--- config.mk ---
export PLATFORM = asap7
export DESIGN_NAME = cube_block_sum_flat
export DESIGN_NICKNAME = d
export VERILOG_FILES = /design/src/rtl/cube_block_sum_if.sv /design/src/rtl/cube_block_sum.sv /design/src/flat_wrapper.sv
export SDC_FILE = /design/constraint.sdc
export NUM_CORES = 1
export LEC_CHECK = 0
export BUFFER_PORTS_ARGS = -buffer_cell BUFx2_ASAP7_75t_R
export CORE_AREA = 1.2 1.2 21.6 15.8
export CORNER = BC
export CTS_CLUSTER_DIAMETER = 50
export DETAILED_ROUTE_END_ITERATION = 8
export DIE_AREA = 0 0 22.8 17
export GPL_ROUTABILITY_DRIVEN = 0
export PLACE_DENSITY = 0.73
export SETUP_SLACK_MARGIN = 30.0
export SYNTH_ARGS = -nofsm -noshare
export SYNTH_HDL_FRONTEND = slang
export SYNTH_SLANG_ARGS = --single-unit
--- constraint.sdc ---
# times in ps, capacitances in fF
create_clock -name clock -period 700 [get_ports clock]
set_clock_uncertainty 5 [all_clocks]
set_input_delay 140 -clock clock [delete_from_list [all_inputs] [get_ports clock]]
set_output_delay 140 -clock clock [all_outputs]
set_load 0.5 [all_outputs]
--- src/rtl/cube_block_sum_if.sv ---
// Valid/ready stream bundle between the cube pipeline, the block summer and
// the result sink, plus the per-block length control.
interface cube_block_sum_if #(
   parameter int DATA_W = 32,
   parameter int ACC_W  = 40,
   parameter int LEN_W  = 9
);
   logic              in_valid;
   logic              in_ready;
   logic [DATA_W-1:0] in_data;
   logic [LEN_W-1:0]  block_len;
   logic              out_valid;
   logic              out_ready;
   logic [ACC_W-1:0]  out_sum;
   logic              out_ovf;

   modport master (
      output in_valid, in_data, block_len, out_ready,
      input  in_ready, out_valid, out_sum, out_ovf
   );

   modport slave (
      input  in_valid, in_data, block_len, out_ready,
      output in_ready, out_valid, out_sum, out_ovf
   );
endinterface

--- src/rtl/cube_block_sum.sv ---
// Accumulates a stream of unsigned cube results into per-block sums of a
// programmable length; each sum leaves on a valid/ready port with sticky carry.
module cube_block_sum #(
   parameter int DATA_W = 32,
   parameter int ACC_W  = 40,
   parameter int LEN_W  = 9
) (
   input  logic            clock,
   input  logic            reset,
   cube_block_sum_if.slave bus
);
   typedef enum logic [1:0] {
      EMPTY = 2'd0,
      ACCUM = 2'd1,
      FULL  = 2'd2
   } state_t;

   state_t state_q, state_d;

   logic [LEN_W-1:0] count_p0;
   logic [LEN_W-1:0] len_p0;
   logic [ACC_W-1:0] acc_p0;
   logic             ovf_p0;
   logic [ACC_W-1:0] sum_p1;
   logic             ovf_p1;
   logic             vld_p1;

   logic             accept;
   logic             first;
   logic             done;
   logic [LEN_W-1:0] eff_len;
   logic [LEN_W-1:0] count_inc;
   logic [ACC_W-1:0] acc_base;
   logic [ACC_W:0]   acc_sum;
   logic             acc_ovf;

   function automatic logic [LEN_W-1:0] norm_len(input logic [LEN_W-1:0] l);
      return (l == '0) ? LEN_W'(1) : l;
   endfunction

   function automatic logic [ACC_W:0] add_wide(input logic [ACC_W-1:0] a,
                                               input logic [DATA_W-1:0] d);
      return {1'b0, a} + (ACC_W + 1)'(d);
   endfunction

   // Accumulate stage: a block's first sample ignores the stale acc/ovf.
   always_comb begin
      accept    = bus.in_valid && bus.in_ready;
      first     = (state_q != ACCUM);
      eff_len   = first ? norm_len(bus.block_len) : len_p0;
      count_inc = first ? LEN_W'(1) : count_p0 + LEN_W'(1);
      done      = accept && (count_inc == eff_len);
      acc_base  = first ? '0 : acc_p0;
      acc_sum   = add_wide(acc_base, bus.in_data);
      acc_ovf   = (!first && ovf_p0) || acc_sum[ACC_W];
   end

   always_ff @(posedge clock) begin
      if (reset) begin
         state_q <= EMPTY;
      end else begin
         state_q <= state_d;
      end
   end

   always_comb begin
      state_d = state_q;
      if (done) begin
         state_d = FULL;
      end else if (accept) begin
         state_d = ACCUM;
      end else if ((state_q == FULL) && bus.out_ready) begin
         state_d = EMPTY;
      end
   end

   always_comb begin
      vld_p1        = (state_q == FULL);
      bus.in_ready  = !vld_p1 || bus.out_ready;
      bus.out_valid = vld_p1;
      bus.out_sum   = sum_p1;
      bus.out_ovf   = ovf_p1;
   end

   // Output stage: only loaded by an accepted sample, which already implies
   // the previous result was consumed or never present.
   always_ff @(posedge clock) begin
      if (reset) begin
         count_p0 <= '0;
         len_p0   <= LEN_W'(1);
         acc_p0   <= '0;
         ovf_p0   <= 1'b0;
         sum_p1   <= '0;
         ovf_p1   <= 1'b0;
      end else if (accept) begin
         acc_p0   <= acc_sum[ACC_W-1:0];
         ovf_p0   <= acc_ovf;
         count_p0 <= done ? '0 : count_inc;
         if (first) begin
            len_p0 <= eff_len;
         end
         if (done) begin
            sum_p1 <= acc_sum[ACC_W-1:0];
            ovf_p1 <= acc_ovf;
         end
      end
   end
endmodule

--- src/flat_wrapper.sv ---
// flat-port wrapper written by rule: the top's interface ports become plain ports
module cube_block_sum_flat 
#(
   parameter int DATA_W = 32,
   parameter int ACC_W  = 40,
   parameter int LEN_W  = 9
)
  (clock, reset, bus_in_valid, bus_in_data, bus_block_len, bus_out_ready, bus_in_ready, bus_out_valid, bus_out_sum, bus_out_ovf);
  cube_block_sum_if #(.DATA_W(DATA_W), .ACC_W(ACC_W), .LEN_W(LEN_W)) bus_i ();
  input  logic clock;
  input  logic reset;
  input wire logic [$bits(bus_i.in_valid)-1:0] bus_in_valid;
  input wire logic [$bits(bus_i.in_data)-1:0] bus_in_data;
  input wire logic [$bits(bus_i.block_len)-1:0] bus_block_len;
  input wire logic [$bits(bus_i.out_ready)-1:0] bus_out_ready;
  output wire logic [$bits(bus_i.in_ready)-1:0] bus_in_ready;
  output wire logic [$bits(bus_i.out_valid)-1:0] bus_out_valid;
  output wire logic [$bits(bus_i.out_sum)-1:0] bus_out_sum;
  output wire logic [$bits(bus_i.out_ovf)-1:0] bus_out_ovf;
  assign bus_i.in_valid = bus_in_valid;
  assign bus_i.in_data = bus_in_data;
  assign bus_i.block_len = bus_block_len;
  assign bus_i.out_ready = bus_out_ready;
  assign bus_in_ready = bus_i.in_ready;
  assign bus_out_valid = bus_i.out_valid;
  assign bus_out_sum = bus_i.out_sum;
  assign bus_out_ovf = bus_i.out_ovf;
  cube_block_sum #(.DATA_W(DATA_W), .ACC_W(ACC_W), .LEN_W(LEN_W)) u_core (.clock(clock), .reset(reset), .bus(bus_i));
endmodule
==> results of run 1 <==
layout by cell type (no fill, tap or decap), types with 8 or more instances in the layout:
cell type / count
XNOR2x2: 77
NAND2x1: 41
DFFHQNx1: 102
OA211x2: 102
NOR2x1: 49
OA21x2: 55
BUFx4: 9
AO221x1: 8
AO32x1: 25
AND4x1: 20
AOI21x1: 19
AND2x2: 88
INVx1: 100
AND3x1: 44
OR2x2: 38
MAJx2: 9
BUFx2: 87
OR3x1: 46
OR4x1: 10
AO22x1: 20
AO21x1: 85
AO31x2: 10
logic make-up (layout without fill, tap and decap cells):
family                     after synthesis  count (layout)  share of synthesized area, %
AOI/OAI and AO/OA                      353             353                          31.9
buffers and inverters                  193             215                          9.08
xor gates and xnor gates                87              87                          10.8
DFF                                    102             102                          22.9
adders and majority gates               10              10                          1.07
and+or+nand+nor                        349             349                          24.2
through the flow:
step / cell area (µm²) / std cells / power, W / worst slack, ps
after floorplan: 130 / 1094 / 0.000431 / 288
after global placement: 133 / 1206 / 0.000450 / 223
after detailed placement: 133 / 1206 / 0.000452 / 223
after CTS: 135 / 1222 / 0.000581 / 242
after global routing: 135 / 1222 / 0.000598 / 223
final: 135 / 1222 / 0.000581 / 223
state kept, by name, summed over array words and instances (netlist names):
signal and count:
u_core.bus.out_sum 40, u_core.bus.out_ovf 1, u_core.len_p0 9, u_core.count_p0 9, u_core.state_q 2, u_core.ovf_p0 1, u_core.acc_p0 40
synthesized netlist by cell type (all sizes together) (2+ instances only):
master	n	area share, %
NOR2	49	3.3
AND5	3	0.27
OR2	38	2.6
AO31	10	1.8
AND3	45	3.0
AO32	25	2.2
OA33	3	0.34
MAJ	9	0.91
AND4	21	1.7
AO22	21	2.1
XOR2	5	0.62
DFFHQN	102	23
OR4	12	0.96
XNOR2	82	10
OR3	46	3.1
OA221	3	0.54
OAI22	2	0.22
AO221	8	0.90
INV	105	3.6
AOI211	4	0.54
AOI21	19	1.7
OR5	3	0.27
OA211	102	9.2
NAND2	41	2.8
BUF	88	5.5
OAI21	4	0.36
AND2	89	6.0
AO21	85	5.7
OA21	55	4.3
OA31	7	1.2
OA22	2	0.22
path summary, 6_finish.rpt:
| path | startpoint | end | slack (ps) | depth (start not counted) |
|---|---|---|---|---|
| max | u_core.state_q[1] | u_core.bus.out_sum[39] | 223 | 9 |
| min | u_core.bus.out_ovf | u_core.bus.out_ovf | 37 | 1 |
| max reg2reg | u_core.state_q[1] | u_core.bus.out_sum[39] | 223 | 9 |
| min reg2reg | u_core.bus.out_ovf | u_core.bus.out_ovf | 37 | 1 |
power by group through the flow:
stage / registers (W) / clock network [W] / logic [W]
global route: 0.000249 / 0.000145 / 0.000205
finish: 0.000248 / 0.000136 / 0.000197
detailed placement: 0.000256 / 0 / 0.000195
CTS: 0.000248 / 0.000138 / 0.000196
global placement: 0.000256 / 0 / 0.000194
floorplan: 0.000252 / 0 / 0.000179
final cells by class:
class | count | area [µm²] | share of cell area [%]
flip-flops and latches | 102 | 29.7 | 22.1
inverters | 105 | 4.71 | 3.50
well taps | 106 | 3.09 | 2.30
repair buffers | 94 | 6.95 | 5.17
clock buffers | 11 | 1.27 | 0.942
multi-input cells | 799 | 88.2 | 65.5
clock inverters | 5 | 0.700 | 0.520
metal layers:
| layer | up-vias | part of all wire, % | wire length, µm | GRT usage [%] |
|---|---|---|---|---|
| M1 | 3890 | - | - | - |
| M4 | 74 | 12 | 395 | 3.80 |
| M5 | 0 | 2.9 | 91 | 2.25 |
| M7 | - | 0 | 0 | 0 |
| M2 | 5588 | 44 | 1380 | 25.4 |
| M6 | 0 | 0 | 0 | 0 |
| M3 | 770 | 41 | 1300 | 16.2 |
==> flow_summary.ini, run 1 <==
[layout]
syn_to_final_growth_pct = 3.82
final_layout_size_suffix_gt1_share_pct = 46.8
num_antenna_cells = 0
fin_nets = 1157
fillCellCount = 1477
fin_util_pct = 46.2

[power_and_ir_drop]
power.share.clock_pct = 23.4
p_sw_share_pct = 33.9
power_per_cell_area_mw_per_mm2 = 4320
power_frac_seq_pct = 42.6
internal_power_w = 0.000384
comb_power_share_pct = 33.9
switching_power_w = 0.000197
p_leak_nw = 93.2
ir_worst_vdd_mv = 1.34

[yosys]
syn_nets = 1140
postSynthAreaPerCell_um2 = 0.119
yosys_warnings = 1
synth_seq_cells = 102
post_synth_inst_count = 1094
synth.cell_area_um2 = 130
synth.lib_cells_used.distinct = 49
yosysSeqAreaShare_pct = 22.9
synthArstFlopShare_pct = 0
synth_ff_type = DFFHQNx1

[setup_path]
crit_path_end_kind = flop
crit_path_max_fanout = 71
timing.critical_path.slowest_stage_cell = DFFHQNx1
crit_family = simple AND/OR/NAND/NOR gates
worstSetupPathType = flop to flop
critical_path.max_stage_delay_ps = 92
worstSetupStartpointType = flop
cp_cell_sequence = AND2x4 > OR4x1 > AND2x2 > OR4x1 > OR4x2 > INVx2 > OA211x2 > AO21x1 > AND4x2
critical_path_required_ps = 743
cp_common_cell = OR4x1
timing.critical_path.buf_inv = 1
critical_path_arrival_ps = 519

[routing]
antenna_violating_nets_post_route = 0
detail_route.wl_per_cell_um = 2.59
drt_pass1_iterations = 4
post-route-drc-count = 0
route.detailed.vias_per_inst = 8.45
wl_mm = 3.16
dr.first_iter.drc_count = 354
num_vias = 10322

[floorplanning]
die_y_um = 17
fp-row-count = 53
floorplan.die.width_um = 22.8
core_area_um2 = 291
floorplan.io_pins = 88
initial_core_util_pct = 44.5
die-area_um2 = 388

[global_routing]
grt_max_degree = 87
grt_pass1_wl_mm = 4.82
first_global_vias = 8850
global_route.overflow_total = 0
grt_usage_pct = 9.71

[worst_hold_path]
min-delay-path-class = flop to flop

[sta]
final.setup.tns_ps = 0
setup_violations = 0
rsz_0062_raised_after_global_routing = false
maxSlewViolCount = 0
worstMarginPinSlew_ps = 230
hold_slack_ps = 36.9
period_needed_ps = 477
hold_viol_final = 0
max_frequency_ghz = 2.10
layout_worst_path_cycle_share_pct = 68.1
max_slew_margin_pct = 28.0

[cts]
cts_hold_buf = 0
clk_pin_slew_ps = 24
cts_num_sinks = 102
cts_made_buffers = 9
htree_levels = 3
worstSkewPairLatency_ps = 55
clk_path_buf_depth = 2
clock_tree_from_tritoncts = built
root_buffer = BUFx4
cts_resized = 0
post-cts-setup-buffers = 0

[placement]
post-dp-hpwl_mm = 2.20
io_buffer_count = 87

[run]
max_cap_viol_count = 0

[run_status]
run_status = finished clean
(Power assumes the default switching activity.)
==> run 2, diff against run 1 <==
--- a/config.mk
+++ b/config.mk
@@ -12,7 +12,7 @@
 export DETAILED_ROUTE_END_ITERATION = 8
 export DIE_AREA = 0 0 22.8 17
 export GPL_ROUTABILITY_DRIVEN = 0
-export PLACE_DENSITY = 0.73
+export PLACE_DENSITY = 0.76
 export SETUP_SLACK_MARGIN = 30.0
 export SYNTH_ARGS = -nofsm -noshare
 export SYNTH_HDL_FRONTEND = slang
==> constraint.sdc (replaced) <==
# times in ps, capacitances in fF
create_clock -name clock -period 395 [get_ports clock]
set_clock_uncertainty 5 [all_clocks]
set_input_delay 79 -clock clock [delete_from_list [all_inputs] [get_ports clock]]
set_output_delay 79 -clock clock [all_outputs]
set_load 0.5 [all_outputs]
==> run 2 against run 1 <==
  * Worst hold slack got worse by 0.46 ps
  * Highest routed layer is now M6
  * Final cell count increased by 1.6%
  * Die area unchanged
  * Non-clock buffer count increased by 21
  * Design area increased by 1.1%
  * Via count increased by 0.63%
  * Worst setup slack got worse by 180 ps
  * Global-route usage decreased by 0.12 points
==> flow_summary.ini, run 2 (synthesized netlist as in run 1, its figures left out) <==
[setup_path]
r2r_slack_ps = 39
worstSetupPathType = flop to flop
critical_path_arrival_ps = 391
crit-reg2reg-launch = u_core.state_q[1]
cp_cell_sequence = BUFx3 > BUFx3 > AND5x1 > OA33x2 > OA211x2 > AO22x2 > OA221x2 > OA211x2 > OA211x2 > OA211x2 > OR3x1 > AOI21x1
reg2reg_to = u_core.acc_p0[37]
worstSetupStartpointType = flop
crit_path_end_kind = flop
crit_path_max_fanout = 19
timing.critical_path.buf_inv = 2
critical_path.max_stage_delay_ps = 56
critical_path_required_ps = 430
worst_r2r_path_depth = 12
critical_path_cell_count = 12
crit_family = compound AO/OA/AOI/OAI gates
cp_common_cell = OA211x2
timing.critical_path.slowest_stage_cell = DFFHQNx2

[layout]
syn_to_final_growth_pct = 5.00
final_cell_count_no_fill = 1241
multi_input_comb_area_um2 = 88.2
most-common-layout-cells = OA211x2 (102), INVx1 (101), DFFHQNx1 (101)
num_antenna_cells = 0
fin_nets = 1178
postLayoutCellArea_um2 = 136
final_layout_size_suffix_gt1_share_pct = 47.7
fillCellCount = 1468
area.sequential_um2 = 29.8
layout.cells.most_common = OA211x2

[cts]
cts_num_sinks = 102
clk_path_buf_depth = 2
htree_levels = 3
worstSkewPairLatency_ps = 53
cts_made_buffers = 9
clock_tree_from_tritoncts = built
cts_hold_buf = 0
clk_pin_slew_ps = 23
root_buffer = BUFx4

[global_routing]
grt_max_degree = 56
grt_usage_pct = 9.59
first_global_vias = 8873
grt_pass1_wl_mm = 4.79
global_route.usage.m2_pct = 25.7
grt_util_m3_pct = 16.2
m4_track_usage_gr_pct = 3.34
global_route.overflow_total = 0
grt.busiest_layer = M2

[sta]
maxSlewViolCount = 0
rsz_0062_raised_after_global_routing = true
max_slew_margin_pct = 58.5
max_frequency_ghz = 2.81
period_needed_ps = 356
hold_viol_final = 0
worstMarginPinSlew_ps = 133
final.setup.tns_ps = 0
layout_worst_path_cycle_share_pct = 90.2
setup_violations = 0

[placement]
place_inst = 1224
post-dp-hpwl_mm = 2.30
io_buffer_count = 87
placement.cell_area_um2 = 134

[routing]
wire_length_on_m4_um = 419
drt_pass1_iterations = 4
antenna_violating_nets_post_route = 0
post-route-drc-count = 0
num_vias = 10387
detail_route.wl_per_cell_um = 2.54
dr.first_iter.drc_count = 251
m3_length_mm = 1.32
route.detailed.vias_per_inst = 8.37
wl_mm = 3.15
wirelength_m2_mm = 1.34

[floorplanning]
floorplan.io_pins = 88
initial_core_util_pct = 44.5
floorplan.die.width_um = 22.8
fp-row-count = 53
core_area_um2 = 291
die_y_um = 17
die-area_um2 = 388

[run_status]
run_status = finished clean

[run]
max_cap_viol_count = 0

[power_and_ir_drop]
p_sw_share_pct = 33.1
power.share.clock_pct = 22.1
power_per_cell_area_mw_per_mm2 = 7490
switching_power_w = 0.000338
p_leak_nw = 95.2
power_frac_seq_pct = 42.9
comb_power_share_pct = 35.0
ir_worst_vdd_mv = 2.51
internal_power_w = 0.000682

[worst_hold_path]
min-delay-path-class = flop to flop
timing.hold.worst.start = u_core.bus.out_ovf
worst_hold_path.num_cells = 1
hold-path-endpoint = u_core.bus.out_ovf
## run 2: worst max path at each step
stage | startpoint | endpoint | slack, ps
after CTS | u_core.state_q[0] | u_core.acc_p0[37] | 36
after global placement | bus_in_data[7] | u_core.bus.out_sum[36] | 30
final | u_core.state_q[1] | u_core.acc_p0[37] | 39
after global routing | u_core.state_q[0] | u_core.acc_p0[35] | 30
after detailed placement | bus_in_data[9] | u_core.acc_p0[38] | 27
after floorplan | bus_in_data[12] | u_core.acc_p0[37] | 44
## run 2: repair_timing
item | 4_1_cts | 5_1_grt
endpoints found under the setup margin | 0 | 9
setup buffers | 0 | 3
gates resized for setup | 0 | 3
## run 2: area by class of cell
cell class	count	area share, %
clock inverters	2	0.150
well taps	106	2.27
multi-input cells	799	64.8
flip-flops and latches	102	21.9
repair buffers	115	6.52
clock buffers	12	0.985
inverters	105	3.45
## run 2: per-layer routing
metal / vias up / share of wire [%]
M3: 774 / 42
M6: 0 / 0.063
M4: 79 / 13
M1: 3928 / -
M5: 2 / 2.2
M7: - / 0
M2: 5604 / 43
## run 2: power groups by stage
stage	sequential, W	combinational, W	clock, W
after global routing	0.000439	0.000371	0.000237
after global placement	0.000452	0.000350	0
after detailed placement	0.000453	0.000352	0
after floorplan	0.000447	0.000317	0
after CTS	0.000437	0.000353	0.000227
final	0.000437	0.000357	0.000225
## run 2: per-stage QoR
stage | utilization [%] | total power, W | setup slack, ps | hold slack, ps
after global routing | 46.7 | 0.00105 | 30.2 | 37.6
after CTS | 46.6 | 0.00102 | 36.1 | 36.5
after detailed placement | 46.1 | 0.000804 | 27.3 | 35.5
final | 46.7 | 0.00102 | 38.7 | 36.4
after global placement | 46.1 | 0.000802 | 29.8 | 35.6
after floorplan | - | 0.000764 | 43.9 | 34.0
## run 2: worst register-to-register path, stage by stage, from the launching register on
cell and delay (ps):
DFFHQNx2 56, BUFx3 20, BUFx3 22, AND5x1 30
OA33x2 31, OA211x2 27, AO22x2 21, OA221x2 25
OA211x2 26, OA211x2 26, OA211x2 25, OR3x1 23
AOI21x1 9
==> run 3, diff against run 2 <==
--- a/config.mk
+++ b/config.mk
@@ -5,12 +5,14 @@
 export SDC_FILE = /design/constraint.sdc
 export NUM_CORES = 1
 export LEC_CHECK = 0
+export ABC_AREA = 1
 export BUFFER_PORTS_ARGS = -buffer_cell BUFx2_ASAP7_75t_R
-export CORE_AREA = 1.2 1.2 21.6 15.8
+export CORE_AREA = 1.2 1.2 21.6 15.7
 export CORNER = BC
 export CTS_CLUSTER_DIAMETER = 50
+export CTS_CLUSTER_SIZE = 30
 export DETAILED_ROUTE_END_ITERATION = 8
-export DIE_AREA = 0 0 22.8 17
+export DIE_AREA = 0 0 22.8 16.9
 export GPL_ROUTABILITY_DRIVEN = 0
 export PLACE_DENSITY = 0.76
 export SETUP_SLACK_MARGIN = 30.0
==> run 3 against run 2 <==
  * Global-route usage decreased by 0.58 points
  * Via count fell by 5.8%
  * Clock power grew 7%
  * Fmax rose by 1.2%
  * Worst hold slack worse by 0.13 ps
  * Synthesized area is 0.43% lower
  * Utilization rose by 0.89 points
  * Wire length is 8.7% lower
  * Count of clock-buffer cells in the layout down 2
  * First-iteration DRC count down 42%
  * Critical path depth up 2
  * Flip-flop and latch count unchanged
  * Critical path type unchanged
  * Highest routed layer is now M5
==> flow_summary.ini, run 3 <==
[layout]
fillCellCount = 1487
fin_nets = 1290
num_antenna_cells = 0
area.sequential_um2 = 29.8
final_layout_size_suffix_gt1_share_pct = 19.2
syn_to_final_growth_pct = 7.45
postLayoutCellArea_um2 = 139
layout.cells.most_common = INVx1
multi_input_comb_area_um2 = 86.2
most-common-layout-cells = INVx1 (215), NAND2x1 (151), NOR2x1 (128)

[worst_hold_path]
min-delay-path-class = input pin to flop
worst_hold_path.num_cells = 2

[cts]
cts_hold_buf = 0
clk_pin_slew_ps = 25
htree_levels = 3
cts_num_sinks = 102
worstSkewPairLatency_ps = 54
clock_tree_from_tritoncts = built
cts_made_buffers = 9
root_buffer = BUFx4
clk_path_buf_depth = 2

[yosys]
synthArstFlopShare_pct = 0
synthesized_area_fraction_occupied_by_ao_oa_aoi_and_oai_cells_pct = 30.9
yosysSeqAreaShare_pct = 23.0
synth_top_area_share_pct = 23.0
synth.cell_area_um2 = 129
synth_ff_type = DFFHQNx1
synthSimpleGateAreaFrac_pct = 29.4
synth_largest_area_cell = DFFHQNx1
synth_top_cells_by_count = INVx1 (215), NAND2x1 (151), NOR2x1 (128)
yosys_warnings = 1
synth_fa_ha_area_share_pct = 0.158
synthMostInstantiatedCell = INVx1
dominant_combinational_cell_family_by_area_after_synthesis = compound AO/OA/AOI/OAI gates
synth.lib_cells_used.distinct = 30
synth_area_leaders = DFFHQNx1 (23%), AOI21x1 (11%), OAI21x1 (11%)
syn_nets = 1219
synth_seq_cells = 102
postSynthAreaPerCell_um2 = 0.110
post_synth_inst_count = 1173
synthXorXnorAreaFrac_pct = 6.35

[global_routing]
global_route.overflow_total = 0
grt_pass1_wl_mm = 4.50
first_global_vias = 8828
grt_max_degree = 68
grt_usage_pct = 9.02

[floorplanning]
initial_core_util_pct = 44.3
fp-row-count = 53
die_y_um = 16.9
die-area_um2 = 385
floorplan.die.width_um = 22.8
core_area_um2 = 291
floorplan.io_pins = 88

[power_and_ir_drop]
switching_power_w = 0.000351
power.total_w = 0.000943
power.share.clock_pct = 25.4
p_leak_nw = 86.4
internal_power_w = 0.000592
power_per_cell_area_mw_per_mm2 = 6800
p_sw_share_pct = 37.3
ir_worst_vdd_mv = 2.29
comb_power_share_pct = 30.1
power_frac_seq_pct = 44.5

[setup_path]
critical_path_required_ps = 436
cp_common_cell = NOR2x2
worstSetupStartpointType = flop
critical_path_arrival_ps = 393
critical_path.max_stage_delay_ps = 55
cp_cell_sequence = NOR2x2 > NAND2x2 > NOR2x2 > NAND2x2 > NOR2x2 > NAND2x1 > INVx1 > NOR2x1 > XOR2x2 > NAND3x1 > NOR2x2 > BUFx6f > AO21x1 > NOR2x1
crit_path_end_kind = flop
worst_r2r_path_depth = 14
worstSetupPathType = flop to flop
timing.critical_path.slowest_stage_cell = DFFHQNx1
timing.critical_path.buf_inv = 2
critical_path_cell_count = 14
crit_path_max_fanout = 23
crit_family = simple AND/OR/NAND/NOR gates

[routing]
post-route-drc-count = 0
route.detailed.vias_per_inst = 7.22
num_vias = 9780
drt_pass1_iterations = 4
antenna_violating_nets_post_route = 0
dr.first_iter.drc_count = 145
detail_route.wl_per_cell_um = 2.12
wl_mm = 2.88

[sta]
final.setup.tns_ps = 0
hold_viol_final = 0
max_frequency_ghz = 2.84
worstMarginPinSlew_ps = 167
layout_worst_path_cycle_share_pct = 89.1
max_slew_margin_pct = 47.7
setup_violations = 0
rsz_0062_raised_after_global_routing = false
hold_slack_ps = 36.3
maxSlewViolCount = 0
period_needed_ps = 352

[run]
max_cap_viol_count = 0

[placement]
post-dp-hpwl_mm = 2.31
placement.cell_area_um2 = 137
io_buffer_count = 87

[run_status]
run_status = finished clean
==> run 3: metrics by stage <==
step / utilization (%) / instances / setup WS, ps
after floorplan: - / 1173 / 82.2
after global placement: 46.9 / 1339 / 54.9
after detailed placement: 46.9 / 1339 / 50.7
after CTS: 47.6 / 1355 / 48.4
after global routing: 47.6 / 1355 / 33.9
final: 47.6 / 1355 / 43.0
==> run 3: cell type report <==
class	instances	share of cell area (%)
flip-flops and latches	102	21.4
well taps	106	2.23
clock buffers	10	0.746
repair buffers	102	5.77
multi-input cells	811	62.1
clock inverters	6	0.778
inverters	218	6.92
==> run 3: routing by layer <==
layer  wire, µm  share of wire (%)  up-vias  GRT usage (%)
M2         1260                 44     5198           23.7
M4          329                 11       68           2.61
M5           62                2.2        0           1.73
M3         1230                 43      650           15.9
M1            -                  -     3864              -
M6            0                  0        0              0
M7            0                  0        -              0
==> run 3: cell families after synthesis <==
logic type                 after synthesis
AOI/OAI and AO/OA                      369
DFF                                    102
buffers and inverters                  260
adders and majority gates                1
and+or+nand+nor                        390
xor gates and xnor gates                51
==> run 3: worst paths after layout <==
check                           from                     to  slack [ps]
setup / recovery  u_core.count_p0[0]  u_core.bus.out_sum[9]          43
hold / removal      bus_block_len[2]       u_core.len_p0[2]          36
setup reg to reg  u_core.count_p0[0]  u_core.bus.out_sum[9]          43
hold reg to reg    u_core.acc_p0[28]      u_core.acc_p0[28]          41
==> run 3: what timing repair did <==
| item | 4_1_cts | 5_1_grt |
|---|---|---|
| setup buffers | 0 | 0 |
| endpoints found under the setup margin | 0 | 7 |
| gates resized for setup | 0 | 1 |
==> run 3: worst register-to-register path, delay by kind of cell, from the launching register on <==
family                    cells  stage delay (ps)
DFF                           1               55
AOI/OAI and AO/OA             1               51
xor gates and xnor gates      1               23
and+or+nand+nor              10              175
buffers and inverters         2               36
==> run 3: power by group through the flow <==
stage | sequential, W | combinational [W] | clock, W
final | 0.000420 | 0.000284 | 0.000240
after global routing | 0.000421 | 0.000295 | 0.000253
after CTS | 0.000420 | 0.000282 | 0.000243
after detailed placement | 0.000435 | 0.000281 | 0
after global placement | 0.000435 | 0.000280 | 0
after floorplan | 0.000433 | 0.000243 | 0
